`src/rtl/weight_fetch_pkg.sv`:
```
// ----------------------------------------------------------------------------
// weight_fetch_pkg
// Shared types and constants for the weight fetch unit.
//   - wfu_state_t  : fetch FSM state encoding
//   - ADDR_LIMIT   : number of words in the weight store (25 banks x 2048 rows)
//   - BANK_COUNT / ROW_BITS / BANK_BITS : weight-store geometry
//   - ADDR_W / COUNT_W / STRIDE_W / DATA_W / SRAM_ADDR_W : datapath widths
//   - wrap_addr()  : address increment with wrap at the store limit
// Optional feature macro used by the unit: WFU_STRIDE_EN.
// ----------------------------------------------------------------------------
package weight_fetch_pkg;

  localparam int ADDR_LIMIT  = 51200;
  localparam int BANK_COUNT  = 25;
  localparam int ROW_BITS    = 11;
  localparam int BANK_BITS   = 5;
  localparam int ADDR_W      = 16;
  localparam int COUNT_W     = 16;
  localparam int STRIDE_W    = 11;
  localparam int DATA_W      = 32;
  localparam int SRAM_ADDR_W = 32;

  typedef enum logic [1:0] {
    ST_IDLE  = 2'd0,
    ST_ISSUE = 2'd1,
    ST_WAIT  = 2'd2,
    ST_DRAIN = 2'd3
  } wfu_state_t;

  // Bank/row fields are contiguous, so a row overflow carries into the bank
  // field by plain addition. The increment is at most one stride (< limit),
  // so a single subtraction is enough to fold the sum back into range.
  function automatic logic [ADDR_W-1:0] wrap_addr(
    input logic [ADDR_W-1:0] cur,
    input logic [ADDR_W-1:0] incr,
    input logic [ADDR_W:0]   limit
  );
    logic [ADDR_W:0] sum;
    sum = {1'b0, cur} + {1'b0, incr};
    if (sum >= limit) begin
      sum = sum - limit;
    end
    return sum[ADDR_W-1:0];
  endfunction

endpackage

```
`src/rtl/weight_fetch_fifo.sv`:
```
// ----------------------------------------------------------------------------
// weight_fetch_fifo
// First-word-fall-through FIFO: the head entry is visible on o_data whenever
// o_empty is low. Simultaneous push and pop leave the occupancy unchanged.
// The caller guarantees no push when full and no pop when empty.
// Ports:
//   clock, reset     : rising-edge clock, synchronous active-high reset
//   i_push, i_data   : write strobe and data
//   i_pop            : consume the head entry
//   o_data           : head entry
//   o_full, o_empty  : occupancy flags
//   o_count          : current occupancy (0..DEPTH)
// DEPTH must be a power of two (pointers wrap naturally), minimum 2.
// ----------------------------------------------------------------------------
module weight_fetch_fifo #(
  parameter int DEPTH = 4,
  parameter int WIDTH = 33,
  localparam int PTR_W = $clog2(DEPTH),
  localparam int CNT_W = PTR_W + 1
) (
  input  logic             clock,
  input  logic             reset,
  input  logic             i_push,
  input  logic [WIDTH-1:0] i_data,
  input  logic             i_pop,
  output logic [WIDTH-1:0] o_data,
  output logic             o_full,
  output logic             o_empty,
  output logic [CNT_W-1:0] o_count
);

  logic [WIDTH-1:0] r_mem [DEPTH];
  logic [PTR_W-1:0] r_wr_ptr;
  logic [PTR_W-1:0] r_rd_ptr;
  logic [CNT_W-1:0] r_count;

  always_ff @(posedge clock) begin
    if (i_push) begin
      r_mem[r_wr_ptr] <= i_data;
    end
  end

  always_ff @(posedge clock) begin
    if (reset) begin
      r_wr_ptr <= '0;
      r_rd_ptr <= '0;
      r_count  <= '0;
    end else begin
      if (i_push) begin
        r_wr_ptr <= r_wr_ptr + PTR_W'(1);
      end
      if (i_pop) begin
        r_rd_ptr <= r_rd_ptr + PTR_W'(1);
      end
      r_count <= r_count + CNT_W'(i_push) - CNT_W'(i_pop);
    end
  end

  assign o_data  = r_mem[r_rd_ptr];
  assign o_full  = (r_count == CNT_W'(DEPTH));
  assign o_empty = (r_count == '0);
  assign o_count = r_count;

endmodule

```
`src/rtl/weight_fetch_unit.sv`:
```
// ----------------------------------------------------------------------------
// weight_fetch_unit
// Fetches a block of weight words from the weight SRAM controller and streams
// them to the PE array through a small FWFT FIFO. One read is outstanding at
// most; peak rate is one word every two cycles.
//
// state  | meaning
// -------+--------------------------------------------------------------
// IDLE   | waiting for start; only state in which start is accepted
// ISSUE  | read request on the bus (r_sram_r_en=1) or stalled on a full FIFO
// WAIT   | one read outstanding, waiting for i_sram_d_ready
// DRAIN  | all reads returned, waiting for the w_last handshake
//
// Ports:
//   clock, reset            : rising-edge clock, synchronous active-high reset
//   i_start                 : one-cycle fetch request
//   i_base_addr[15:0]       : first word address ([15:11] bank, [10:0] row)
//   i_word_count[15:0]      : number of words to fetch
//   i_stride[10:0]          : per-word address increment (WFU_STRIDE_EN only)
//   o_busy, o_done          : transfer in progress / one-cycle completion
//   o_sram_addr[31:0]       : SRAM read address ([31:16] always 0)
//   o_sram_r_en, o_sram_w_en: SRAM read request / write request (tied 0)
//   i_sram_r_d[31:0]        : SRAM read data, valid with i_sram_d_ready
//   i_sram_d_ready          : read-data strobe, one cycle after o_sram_r_en
//   o_w_valid/o_w_data/o_w_last, i_w_ready : weight stream to the PE array
//
// Build option: define WFU_STRIDE_EN to add i_stride; otherwise the address
// increment is fixed at 1.
// ----------------------------------------------------------------------------
module weight_fetch_unit #(
  parameter int FIFO_DEPTH = 4,
  parameter int ADDR_LIMIT = weight_fetch_pkg::ADDR_LIMIT
) (
  input  logic        clock,
  input  logic        reset,
  input  logic        i_start,
  input  logic [15:0] i_base_addr,
  input  logic [15:0] i_word_count,
`ifdef WFU_STRIDE_EN
  input  logic [10:0] i_stride,
`endif
  output logic        o_busy,
  output logic        o_done,
  output logic [31:0] o_sram_addr,
  output logic        o_sram_r_en,
  output logic        o_sram_w_en,
  input  logic [31:0] i_sram_r_d,
  input  logic        i_sram_d_ready,
  output logic        o_w_valid,
  output logic [31:0] o_w_data,
  output logic        o_w_last,
  input  logic        i_w_ready
);

  import weight_fetch_pkg::*;

  localparam int CNT_W = $clog2(FIFO_DEPTH) + 1;
  localparam logic [ADDR_W:0] LIMIT_V = (ADDR_W+1)'(ADDR_LIMIT);

  wfu_state_t         r_state;
  logic [ADDR_W-1:0]  r_addr;
  logic [COUNT_W-1:0] r_count;
  logic [COUNT_W-1:0] r_issued;
  logic               r_busy;
  logic               r_done;
  logic               r_sram_r_en;
`ifdef WFU_STRIDE_EN
  logic [STRIDE_W-1:0] r_stride;
`endif

  logic [ADDR_W-1:0]  w_incr;
  logic [ADDR_W-1:0]  w_addr_next;
  logic               w_push;
  logic               w_pop;
  logic               w_push_last;
  logic [DATA_W:0]    w_fifo_head;
  logic               w_fifo_full;
  logic               w_fifo_empty;
  logic [CNT_W-1:0]   w_fifo_count;
  logic [CNT_W-1:0]   w_fifo_count_next;
  logic               w_room_next;

`ifdef WFU_STRIDE_EN
  assign w_incr = {{(ADDR_W-STRIDE_W){1'b0}}, r_stride};
`else
  assign w_incr = ADDR_W'(1);
`endif

  assign w_addr_next = wrap_addr(r_addr, w_incr, LIMIT_V);

  // Data strobes outside WAIT are stray and dropped.
  assign w_push      = (r_state == ST_WAIT) && i_sram_d_ready;
  assign w_pop       = o_w_valid && i_w_ready;
  // r_issued already counts the word being returned.
  assign w_push_last = (r_issued == r_count);

  // Occupancy after this edge decides whether the next read can go out
  // straight from WAIT, which is what gives back-to-back 2-cycle issue.
  assign w_fifo_count_next = w_fifo_count + CNT_W'(w_push) - CNT_W'(w_pop);
  assign w_room_next       = (w_fifo_count_next < CNT_W'(FIFO_DEPTH));

  always_ff @(posedge clock) begin
    if (reset) begin
      r_state     <= ST_IDLE;
      r_addr      <= '0;
      r_count     <= '0;
      r_issued    <= '0;
      r_busy      <= 1'b0;
      r_done      <= 1'b0;
      r_sram_r_en <= 1'b0;
`ifdef WFU_STRIDE_EN
      r_stride    <= '0;
`endif
    end else begin
      r_done <= 1'b0;
      case (r_state)
        ST_IDLE: begin
          // A start coinciding with the done pulse is dropped.
          if (i_start && !r_done) begin
            if (i_word_count != '0) begin
              r_addr      <= i_base_addr;
              r_count     <= i_word_count;
              r_issued    <= '0;
`ifdef WFU_STRIDE_EN
              r_stride    <= i_stride;
`endif
              r_busy      <= 1'b1;
              // FIFO is always empty in IDLE, so the first read goes out now.
              r_sram_r_en <= 1'b1;
              r_state     <= ST_ISSUE;
            end else begin
              r_done <= 1'b1;
            end
          end
        end
        ST_ISSUE: begin
          if (r_sram_r_en) begin
            r_sram_r_en <= 1'b0;
            r_addr      <= w_addr_next;
            r_issued    <= r_issued + COUNT_W'(1);
            r_state     <= ST_WAIT;
          end else if (!w_fifo_full) begin
            r_sram_r_en <= 1'b1;
          end
        end
        ST_WAIT: begin
          if (i_sram_d_ready) begin
            if (r_issued < r_count) begin
              r_sram_r_en <= w_room_next;
              r_state     <= ST_ISSUE;
            end else begin
              r_state <= ST_DRAIN;
            end
          end
        end
        ST_DRAIN: begin
          if (w_pop && w_fifo_head[DATA_W]) begin
            r_done  <= 1'b1;
            r_busy  <= 1'b0;
            r_state <= ST_IDLE;
          end
        end
        default: r_state <= ST_IDLE;
      endcase
    end
  end

  // Each entry carries its own last flag alongside the data word.
  weight_fetch_fifo #(
    .DEPTH (FIFO_DEPTH),
    .WIDTH (DATA_W + 1)
  ) u_fifo (
    .clock   (clock),
    .reset   (reset),
    .i_push  (w_push),
    .i_data  ({w_push_last, i_sram_r_d}),
    .i_pop   (w_pop),
    .o_data  (w_fifo_head),
    .o_full  (w_fifo_full),
    .o_empty (w_fifo_empty),
    .o_count (w_fifo_count)
  );

  assign o_busy      = r_busy;
  assign o_done      = r_done;
  assign o_sram_addr = {16'h0000, r_addr};
  assign o_sram_r_en = r_sram_r_en;
  assign o_sram_w_en = 1'b0;
  assign o_w_valid   = !w_fifo_empty;
  assign o_w_data    = w_fifo_head[DATA_W-1:0];
  assign o_w_last    = w_fifo_head[DATA_W] && !w_fifo_empty;

endmodule

```
`config.mk`:
```
export PLATFORM = ihp-sg13g2
export DESIGN_NAME = weight_fetch_unit
export DESIGN_NICKNAME = d
export VERILOG_FILES = /design/src/rtl/weight_fetch_pkg.sv /design/src/rtl/weight_fetch_fifo.sv /design/src/rtl/weight_fetch_unit.sv
export SDC_FILE = /design/constraint.sdc
export NUM_CORES = 1
export LEC_CHECK = 0
export ABC_AREA = 1
export BUFFER_PORTS_ARGS = -buffer_cell sg13g2_buf_2
export CORE_MARGIN = 35
export CORE_UTILIZATION = 30
export DETAILED_ROUTE_END_ITERATION = 10
export PLACE_DENSITY = 0.57
export SLEW_MARGIN = 0
export SYNTH_ARGS = -nofsm -noshare
export SYNTH_HDL_FRONTEND = slang
export SYNTH_SLANG_ARGS = --single-unit
```
`constraint.sdc`:
```
create_clock -name clock -period 2.06 [get_ports clock]
set_input_delay 0.309 -clock clock [delete_from_list [all_inputs] [get_ports clock]]
set_output_delay 0.309 -clock clock [all_outputs]
set_load 0.005 [all_outputs]
```
# After elaboration in Yosys (flattened, before gate mapping)
# Memories as Yosys holds them, arrays and structs flattened. A register that Yosys moved wholly into a read port is not among the register bits.
# Cells that the tools add are included.
[word_totals]
reg_bits = 60
mem_bits_rw = 132
inputBits = 69
output_inout_bits = 70
mem_count = 1
[classes]
add_sub_neg = 7
order_cmp = 3
n_eq_ne = 11
muxes = 33
n_reduce_logical = 18
[memory_table]
columns = ["name", "words", "width", "rd", "rd_ports_with_merged_regs", "write_ports", "line_no", "rtl"]
rows = [
  ["u_fifo.r_mem", 4, 33, 1, 1, 1, "weight_fetch_fifo.sv:32", "logic [WIDTH-1:0] r_mem [DEPTH];"],
]
[op_table]
columns = ["cell", "count"]
rows = [
  ["2-to-1 mux 16 bit", 7],
  ["case mux 16 bit (2 select lines)", 2],
  ["adder 16 x 1 -> 17 bit, second input constant", 1],
  [">= comparator 17 x 16 -> 1 bit, second input constant", 1],
  ["adder 16 x 1 -> 16 bit, second input constant", 1],
  ["== test 16 bit", 1],
  ["less-than comparator 16 bit", 1],
  ["2-to-1 mux 2 bit", 8],
  ["nonzero test 16 bit", 1],
  ["subtractor 16 bit, second input constant", 1],
  ["2-to-1 mux 1 bit", 12],
  ["!= test 2 bit, second input constant", 5],
  ["AND reduction 5 bit", 2],
  ["case mux 2 bit (4 select lines)", 1],
  ["AND reduction 4 bit", 2],
  ["logical AND 1 bit", 5],
  ["adder 2 x 1 -> 2 bit, second input constant", 2],
  ["== test 2 bit, second input constant", 2],
  ["case mux 1 bit (2 select lines)", 2],
  ["nonzero test 2 bit", 2],
  ["adder 3 x 1 -> 3 bit", 1],
  ["== test 3 bit, second input constant", 1],
  ["logical NOT 3 bit", 1],
  ["less-than comparator 3 bit, second input constant", 1],
  ["8 further kinds", 9],
]

# Logic depth before layout (Yosys ltp)
# Gate-level depths: netlist (run 1).
[logic_depth]
word_depth = 8
depth_mapped = 18
mapped_depth_nobuf = 16

# Cells and area by module
# A second synthesis (run 1) with hierarchy kept.
[unflattened]
hier_cells = 1145
hier_area_um2 = 18004.4
[modules_own_cells]
columns = ["mod", "instances", "cells_per_inst", "area_per_inst_um2", "seq_area_each_um2"]
rows = [
  ["weight_fetch_fifo", 1, 698, 12084.5, 6907.4],
  ["weight_fetch_unit", 1, 447, 5919.9, 2596.4],
]

# Least setup slack after synthesis (run 1)
# OpenSTA, ideal clock, no wires.
[synth_path]
path_type = "input-to-reg"
from = "input i_word_count[0]"
to = "register r_issued[13]"
arrival_time_ps = 1458
setup_slack_ps = 473
stages = 17
n_path_buf = 2
cell_sequence = "nor4_1 -> nand4_1 -> nand2b_1 -> buf_1 -> nand2b_1 -> buf_2 -> nand2_2 -> nor2_2 -> nand2_2 -> nor2_2 -> nand2_1 -> nor2b_2 -> nand2_2 -> nor2_2 -> nand2_1 -> nor2_1 -> nor3_1"
[synth_via]
elab_chain_len = 3
[synth_lines]
columns = ["element", "line_no", "rtl"]
rows = [
  ["start: declaration", "weight_fetch_unit.sv:38", "input logic [15:0] i_word_count,"],
  ["nonzero test 16 bit", "weight_fetch_unit.sv:120", "if (i_word_count != '0) begin"],
  ["!= test 2 bit (no source line)", "--", ""],
  ["AND reduction 4 bit (no source line)", "--", ""],
  ["end signal: assignment", "weight_fetch_unit.sv:140", "r_issued <= r_issued + COUNT_W'(1);"],
  ["end: declaration", "weight_fetch_unit.sv:63", "logic [COUNT_W-1:0] r_issued;"],
]
# No other way between the ends.
# A chain may end at the register's enable or synchronous reset.

==> results of run 1 <==
==> area by class of cell <==
class / instances / area, sq um
multi-input combinational: 741 / 6450
clock buffer: 49 / 1500
timing repair buffer: 227 / 1960
fill: 3616 / 34600
inverter: 106 / 591
tie: 211 / 1530
clock inverter: 2 / 10.9
sequential: 194 / 9510
==> path summary, 6_finish.rpt <==
kind	startpoint	endpoint	slack (ps)
setup reg to reg	r_addr[0]	r_addr[13]	230
setup / recovery	flip-flop	o_w_data[2]	200
hold / removal	reset	r_addr[15]	100
hold reg to reg	r_issued[13]	r_issued[13]	280
==> sequential cells by signal, summed over array words and instances, names as in the netlist, named ones only <==
register	flops
r_issued	16
o_sram_r_en	1
u_fifo.o_count	3
u_fifo.r_wr_ptr	2
r_addr	16
u_fifo.r_rd_ptr	2
u_fifo.r_mem	132
r_count	16
o_done	1
r_state	2
o_busy	1
==> routing by layer <==
metal   vias up  track usage
Metal1     4487            -
Metal3       72       0.0922
Metal5        -            0
Metal2     3650        0.113
Metal4        0     0.000302
==> kinds of logic after synthesis <==
| family | after synthesis | synth area share |
|---|---|---|
| buffers and inverters | 193 | 0.0755 |
| other | 2 | 0.000840 |
| xor gates and xnor gates | 4 | 0.00336 |
| DFF | 194 | 0.550 |
| and+or+nand+nor | 389 | 0.179 |
| AOI/OAI and AO/OA | 348 | 0.191 |
==> cells in the final DEF, fill, tap and decap left out, types with 5 or more instances in the layout <==
cell type | Yosys | final
a21o_1 | 5 | 5
nand2_1 | 173 | 173
o21ai_1 | 120 | 120
nand3_1 | 17 | 17
nor2b_1 | 9 | 9
nand2b_1 | 11 | 11
nor3_1 | 26 | 26
buf_8 | 4 | 36
nor2_1 | 116 | 116
buf_1 | 80 | 84
tielo | 1 | 17
a21oi_1 | 173 | 173
nand4_1 | 9 | 9
a221oi_1 | 7 | 7
nand2_2 | 6 | 6
inv_1 | 102 | 104
a22oi_1 | 41 | 41
dfrbpq_1 | 194 | 193
nor4_1 | 7 | 7
buf_2 | 1 | 138
buf_16 | 0 | 16
tiehi | 1 | 194
==> synth_stat cells (all sizes together) <==
library cell,instances,area [sq um]
dfrbpq,194,9500
nand2,179,1320
a21oi,175,1600
o21ai,120,1090
nor2,119,875
inv,106,591
buf,87,713
a22oi,41,445
nor3,30,301
nand3,17,154
nand2b,11,99.8
nor2b,11,107
nand4,9,98.0
a221oi,7,102
nor4,7,76.2
a21o,5,63.5
and2,3,27.2
nand3b,3,38.1
xnor2,3,43.5
tiehi,1,7.26
tielo,1,7.26
xor2,1,14.5
==> stage by stage <==
step | TNS [ps] | worst slack, ps | hold WS (ps)
finish | 0 | 202 | 95.2
global route | -0.510 | -0.510 | 95.6
CTS | 0 | 59.6 | 69.8
detailed placement | 0 | 148 | 281
global placement | 0 | 190 | 277
floorplan | 0 | 473 | 264
==> power breakdown <==
| part | switching [mW] | internal [mW] | total (mW) |
|---|---|---|---|
| Combinational | 1.55 | 1.00 | 2.55 |
| Sequential | 0.332 | 6.27 | 6.60 |
| Clock | 1.23 | 2.31 | 3.54 |
==> critical path: cells and delay by family (launching register included) <==
family | cells | cell delay, ps
DFF | 1 | 230
AOI/OAI and AO/OA | 1 | 120
buffers and inverters | 5 | 760
and+or+nand+nor | 1 | 70
==> repair_timing <==
item                                    in CTS  in global routing
gates resized for setup                      1                  4
setup buffers                                0                  1
cloned                                       0                  0
endpoints found under the setup margin       1                  7
pin swaps                                    0                  1
==> results.json, run 1 <==
{
  "fin_util": 0.384,
  "fp.dieH_um": 310,
  "clock_path_buffers": 3,
  "clock_skew_ps": 20.3,
  "required_ps": 1750,
  "synth_seq_cells": 194,
  "clock_latency_ps": 380,
  "area_delta_synth_final_pct": 24.8,
  "startpoint_type": "flip-flop",
  "drc_errors": 0,
  "ys_seq_area_frac": 0.550,
  "crit_arrival_ps": 1550,
  "maxUsedRoutingLayer": "Metal4",
  "p_leak_nw": 2250,
  "wl_metal3_um": 18600,
  "worstPathMaxFanout": 8,
  "clock.fmax_mhz": 538,
  "hold_viol": 0,
  "clkTransAtPathRegs_ps": 30,
  "clock_sinks": 194,
  "numCtsBuffers": 49,
  "wl_um": 37800,
  "grt_pass1_vias": 8639,
  "dpl.cell_count": 1478,
  "p_per_area_nw_per_um2": 589,
  "drv_fanout": 1,
  "grt_pass1_wl_um": 57600,
  "synth_cells": 1130,
  "yosysWarnings": 1,
  "grtUsageTotal": 0.0508,
  "setup_viol": 0,
  "hold_buffers": 0,
  "hold_depth": 2,
  "drt-initial-drc-count": 289,
  "avgViaCountPerCell": 5.37,
  "slowest_stage": "dfrbpq_2",
  "io_pins": 139,
  "timing.final.crit_share": 0.902,
  "wl_metal4_um": 437,
  "overflow": 0,
  "slew_headroom": 0.799,
  "gp_congestion": 0.532,
  "synth_area_sq_um": 17300,
  "antenna_found_initial": 0,
  "syn_avg_cell_area_sq_um": 15.3,
  "tap_cells": 0,
  "status": "finished, violations left",
  "worstSetupPathType": "reg2out",
  "metal2_length_um": 18700,
  "drtAntennaViolNets": 0,
  "htree_num_levels": 5,
  "violations": "fanout limit",
  "start_util": 0.308,
  "postLayoutCellArea_sq_um": 21600,
  "cpPeakStageDelay_ps": 230,
  "ir_drop_mv": 18.0,
  "ys_types": 32,
  "dieArea_sq_um": 96100,
  "instances_no_fill": 1530,
  "dr.pass1.iters": 4,
  "min_path_type": "in2reg",
  "n_antenna_cell": 0,
  "tightest_slew_ps": 503,
  "total_power_mw": 12.7,
  "grt_max_degree": 17,
  "via_count": 8209,
  "avgRoutedWirePerCell_um": 24.7,
  "drive_gt1_frac": 0.140,
  "rsz0062_at_grt": "yes",
  "io_buffers": 121,
  "die_w_um": 310,
  "cts-root-buf": "buf_8",
  "core-area_sq_um": 56100,
  "drv_slew": 0,
  "post-route-min-period_ps": 1860,
  "reg2regPathDepth": 13,
  "postPlaceCellArea_sq_um": 20000,
  "dp_hpwl_um": 29700,
  "final_nets": 1599,
  "crit_chain": "inv_1 -> buf_2 -> buf_1 -> buf_1 -> nand2_1 -> a22oi_1 -> buf_2",
  "cts_tree": "built",
  "rows": 62,
  "maxCapViolations": 0,
  "end_kind": "primary output"
}
(Power assumes the default switching activity.)
==> run 2: changes to the inputs <==
Settings changed: CORE_ASPECT_RATIO set to 0.8.
==> results.json, run 2 (synthesis gave the netlist of run 1 again) <==
{
  "status": "finished, violations left",
  "violations": "fanout limit",
  "largest_reg_flops": 132,
  "numCtsBuffers": 49,
  "n_fill_cell": 3658,
  "largest-register": "u_fifo.r_mem",
  "io_pins": 139,
  "slowest_stage": "dfrbpq_2",
  "maxCapViolations": 0,
  "fp.dieH_um": 285,
  "postPlaceCellArea_sq_um": 20000,
  "min_path_type": "in2reg",
  "final_nets": 1601,
  "htree_num_levels": 5,
  "clock_path_buffers": 3,
  "timing.final.crit_share": 0.920,
  "worstSetupPathType": "reg2out",
  "grt_pass1_wl_um": 57900,
  "hold_slack_ps": 129,
  "n_antenna_cell": 0,
  "drc_errors": 0,
  "via_count": 8273,
  "seq_area_sq_um": 9510,
  "min-delay-start": "i_base_addr[1]",
  "end_kind": "primary output",
  "clkTransAtPathRegs_ps": 30,
  "wl_metal3_um": 17800,
  "crit_chain": "buf_1 -> buf_1 -> buf_1 -> buf_2 -> a21oi_1 -> a22oi_1 -> buf_2",
  "drv_fanout": 1,
  "swShare": 0.241,
  "drt-initial-drc-count": 369,
  "postLayoutCellArea_sq_um": 21500,
  "setup_viol": 0,
  "grt_pass1_vias": 8771,
  "dr.pass1.iters": 4,
  "grtUsageTotal": 0.0513,
  "tightest_slew_ps": 313,
  "dp_slack_ps": 133,
  "p_per_area_nw_per_um2": 586,
  "cp_common_cell": "buf_1",
  "post-route-min-period_ps": 1890,
  "tap_cells": 0,
  "clock_sinks": 194,
  "instances_no_fill": 1532,
  "wl_metal4_um": 360,
  "cpPeakStageDelay_ps": 250,
  "dieArea_sq_um": 96300,
  "cts_tree": "built",
  "clock.fmax_mhz": 528,
  "wl_um": 37600,
  "metal2_length_um": 19500,
  "drv_slew": 0,
  "layout_commonest_cell": "tiehi",
  "power.switching_mw": 3.05,
  "hold_viol": 0,
  "crit_arrival_ps": 1590,
  "pwr-share-seq": 0.523,
  "r2r_start": "r_addr[0]",
  "crit_family": "buffers and inverters",
  "drtAntennaViolNets": 0,
  "drive_gt1_frac": 0.133,
  "worstPathMaxFanout": 8,
  "p_leak_nw": 2290,
  "area_delta_synth_final_pct": 24.6,
  "startpoint_type": "flip-flop",
  "layout_common_cells": "194 x tiehi, 192 x dfrbpq_1, 173 x nand2_1, 173 x a21oi_1, 125 x buf_2",
  "antenna_found_initial": 0,
  "dpl.cell_count": 1478,
  "required_ps": 1750,
  "dp_hpwl_um": 30000,
  "avgViaCountPerCell": 5.40,
  "cts-root-buf": "buf_8",
  "io_buffers": 121,
  "clock_skew_ps": 8.72,
  "hold_buffers": 0,
  "path_buf_inv": 5,
  "ir_drop_mv": 6.79,
  "die_w_um": 338,
  "slew_headroom": 0.875,
  "setup_tns_ps": 0,
  "core-area_sq_um": 56700,
  "p_comb_frac": 0.201,
  "gp_congestion": 0.519,
  "clkPwrFrac": 0.276,
  "start_util": 0.305,
  "grt_max_degree": 17,
  "clock_latency_ps": 380,
  "fin_ws_ps": 165,
  "multi_input_area_sq_um": 6470,
  "rows": 56,
  "overflow": 0,
  "avgRoutedWirePerCell_um": 24.6,
  "p_int_mw": 9.57
}
## run 2: cell types whose count changed in the layout (fill, tap and decap cells not counted), sizes merged
cell | previous run | this run
buf | 276 | 278
## run 2: worst reg2reg max path, delay by kind of cell, from the launching register on
| kind | cells | stage delay, ps |
|---|---|---|
| AO/OA/AOI/OAI | 1 | 70 |
| flip-flops | 1 | 220 |
| AND/OR/NAND/NOR | 11 | 1250 |
| buffers and inverters | 3 | 200 |
## run 2: final timing paths
path | to | slack [ps] | depth (start not counted)
setup reg to reg | r_addr[13] | 200 | 15
hold reg to reg | r_issued[13] | 290 | 2
setup / recovery | o_w_data[14] | 170 | 7
hold / removal | r_addr[1] | 130 | 3
## run 2: timing repair
| action | 4_1_cts | 5_1_grt |
|---|---|---|
| gates resized for setup | 1 | 6 |
| setup buffers | 0 | 3 |
| setup endpoints to repair | 5 | 18 |
| pin swaps | 0 | 1 |
## run 2: through the flow
stage | power [mW] | util
2_1_floorplan | 8.14 | -
3_3_place_gp | 9.20 | 0.352
3_5_place_dp | 9.23 | 0.352
4_1_cts | 12.8 | 0.379
5_1_grt | 13.3 | 0.380
6_report | 12.6 | 0.380
## run 2: cell type report
| cell class | instances | area share |
|---|---|---|
| Tie cell | 211 | 0.0711 |
| Sequential cell | 194 | 0.442 |
| Clock inverter | 2 | 0.000506 |
| Multi-Input combinational cell | 741 | 0.300 |
| Inverter | 106 | 0.0276 |
| Clock buffer | 49 | 0.0699 |
| Timing Repair Buffer | 229 | 0.0888 |
## run 2: power groups by stage
stage               sequential, mW  clock [mW]  combinational [mW]
detailed placement            6.65           0                2.58
finish                        6.60        3.49                2.53
floorplan                     6.54           0                1.60
global route                  6.68        3.73                2.94
global placement              6.63           0                2.56
CTS                           6.61        3.56                2.59
## run 2: routing by layer
metal / track usage / vias up / share of wire
Metal2: 0.116 / 3694 / 0.52
Metal3: 0.0911 / 75 / 0.47
Metal5: 0 / - / 0.00037
Metal1: - / 4500 / -
Metal4: 0 / 4 / 0.0096
==> run 3: changes to the inputs <==
Settings changed: CORE_UTILIZATION 30 to 40, PLACE_DENSITY 0.57 to 0.69.
==> results.json, run 3 (synthesis gave the netlist of run 1 again) <==
{
  "status": "finished, violations left",
  "violations": "fanout limit",
  "largest-register": "u_fifo.r_mem",
  "layout_common_cells": "194 x dfrbpq_1, 194 x tiehi, 173 x nand2_1, 173 x a21oi_1, 131 x buf_2",
  "gp_congestion": 0.520,
  "htree_num_levels": 5,
  "fin_ws_ps": 165,
  "ir_drop_mv": 6.50,
  "tightest_slew_ps": 338,
  "drv_fanout": 1,
  "use_metal4": 0,
  "fp.dieH_um": 256,
  "cts-root-buf": "buf_8",
  "clock_sinks": 194,
  "slowest_stage": "dfrbpq_1",
  "hold_viol": 0,
  "r2r_slack_ps": 160,
  "crit_arrival_ps": 2150,
  "clock_skew_ps": 7.86,
  "setup_viol": 0,
  "startpoint_type": "flip-flop",
  "dp_slack_ps": 94.3,
  "rows": 48,
  "use_metal2": 0.144,
  "via_count": 8134,
  "cts_tree": "built",
  "grt-busiest-layer": "Metal2",
  "post-route-min-period_ps": 1900,
  "worstPathMaxFanout": 5,
  "setup_tns_ps": 0,
  "dieArea_sq_um": 77400,
  "io_buffers": 121,
  "grtUsageTotal": 0.0610,
  "drc_errors": 0,
  "required_ps": 2310,
  "drt-initial-drc-count": 410,
  "grt_pass1_wl_um": 55900,
  "p_per_area_nw_per_um2": 585,
  "dp_hpwl_um": 28800,
  "numCtsBuffers": 49,
  "drtAntennaViolNets": 0,
  "instances_no_fill": 1530,
  "cp_common_cell": "nor3_2",
  "clock_path_buffers": 3,
  "grtUsagemetal3": 0.103,
  "start_util": 0.411,
  "cpPeakStageDelay_ps": 240,
  "clock_latency_ps": 370,
  "avgViaCountPerCell": 5.32,
  "end_kind": "flip-flop",
  "grt_pass1_vias": 8562,
  "tap_cells": 0,
  "core-area_sq_um": 42100,
  "n_antenna_cell": 0,
  "dr.pass1.iters": 4,
  "maxCapViolations": 0,
  "avgRoutedWirePerCell_um": 23.5,
  "largest_reg_flops": 132,
  "overflow": 0,
  "min_path_type": "in2reg",
  "clkTransAtPathRegs_ps": 30,
  "io_pins": 139,
  "final_nets": 1599,
  "grt_max_degree": 17,
  "fin_util": 0.511,
  "crit_chain": "nand3_1 -> nor3_2 -> nand4_1 -> buf_2 -> nor3_2 -> nand2_1 -> xnor2_1 -> a21oi_1 -> inv_1 -> nor3_2 -> inv_2 -> nand2_1 -> nand3_1 -> a21oi_2",
  "dpl.cell_count": 1475,
  "wl_um": 35900,
  "clock.fmax_mhz": 528,
  "drive_gt1_frac": 0.133,
  "p_leak_nw": 1380,
  "path_buf_inv": 3,
  "timing.final.crit_share": 0.920,
  "area_delta_synth_final_pct": 24.4,
  "die_w_um": 302,
  "antenna_found_initial": 0,
  "slew_headroom": 0.865,
  "crit_family": "simple AND/OR/NAND/NOR gates",
  "worstSetupPathType": "reg2reg",
  "drv_slew": 0
}
run 3: timing repair:
item	in CTS	in global routing
hold buffers	0	0
hold endpoints to repair	0	0
endpoints found under the setup margin	0	4
setup buffers	0	4
resized for setup	0	1
run 3: layout make-up:
| type | count | area [sq um] |
|---|---|---|
| flip-flops and latches | 194 | 9500 |
| fillers | 2466 | 20600 |
| clock buffers | 49 | 1500 |
| clock inverters | 2 | 10.9 |
| tie cells | 211 | 1530 |
| inverters | 106 | 591 |
| repair buffers | 227 | 1890 |
| multi-input cells | 741 | 6460 |
run 3: worst reg2reg max path, stage by stage (launching register included):
cell and delay, ps:
dfrbpq_1 240, nand3_1 180, nor3_2 180, nand4_1 150
buf_2 120, nor3_2 130, nand2_1 90, xnor2_1 130
a21oi_1 120, inv_1 60, nor3_2 150, inv_2 50
nand2_1 30, nand3_1 80, a21oi_2 70
run 3: final timing paths:
path	endpoint	from	cells past startpoint
min reg2reg	u_fifo.r_mem[0][10]	u_fifo.r_mem[0][10]	2
min	o_busy	reset	2
max	r_addr[13]	r_addr[0]	14
max reg2reg	r_addr[13]	r_addr[0]	14
run 3: power breakdown:
| group | internal (mW) | switching, mW |
|---|---|---|
| sequential | 6.27 | 0.328 |
| combinational | 0.998 | 1.52 |
| clock | 2.31 | 1.16 |
| total | 9.57 | 3.01 |
run 3: routing by layer:
metal / vias to the layer above / routed length [um]
Metal4: 0 / 255
Metal2: 3560 / 19400
Metal1: 4495 / -
Metal5: - / 0
Metal3: 79 / 16300
run 3: stage by stage:
stage	power (mW)	area, sq um	hold slack [ps]
2_1_floorplan	8.14	18800	264
3_5_place_dp	9.20	19900	281
5_1_grt	13.2	21500	76.6
6_report	12.6	21500	93.5
4_1_cts	12.7	21500	73.5
3_3_place_gp	9.14	19900	278
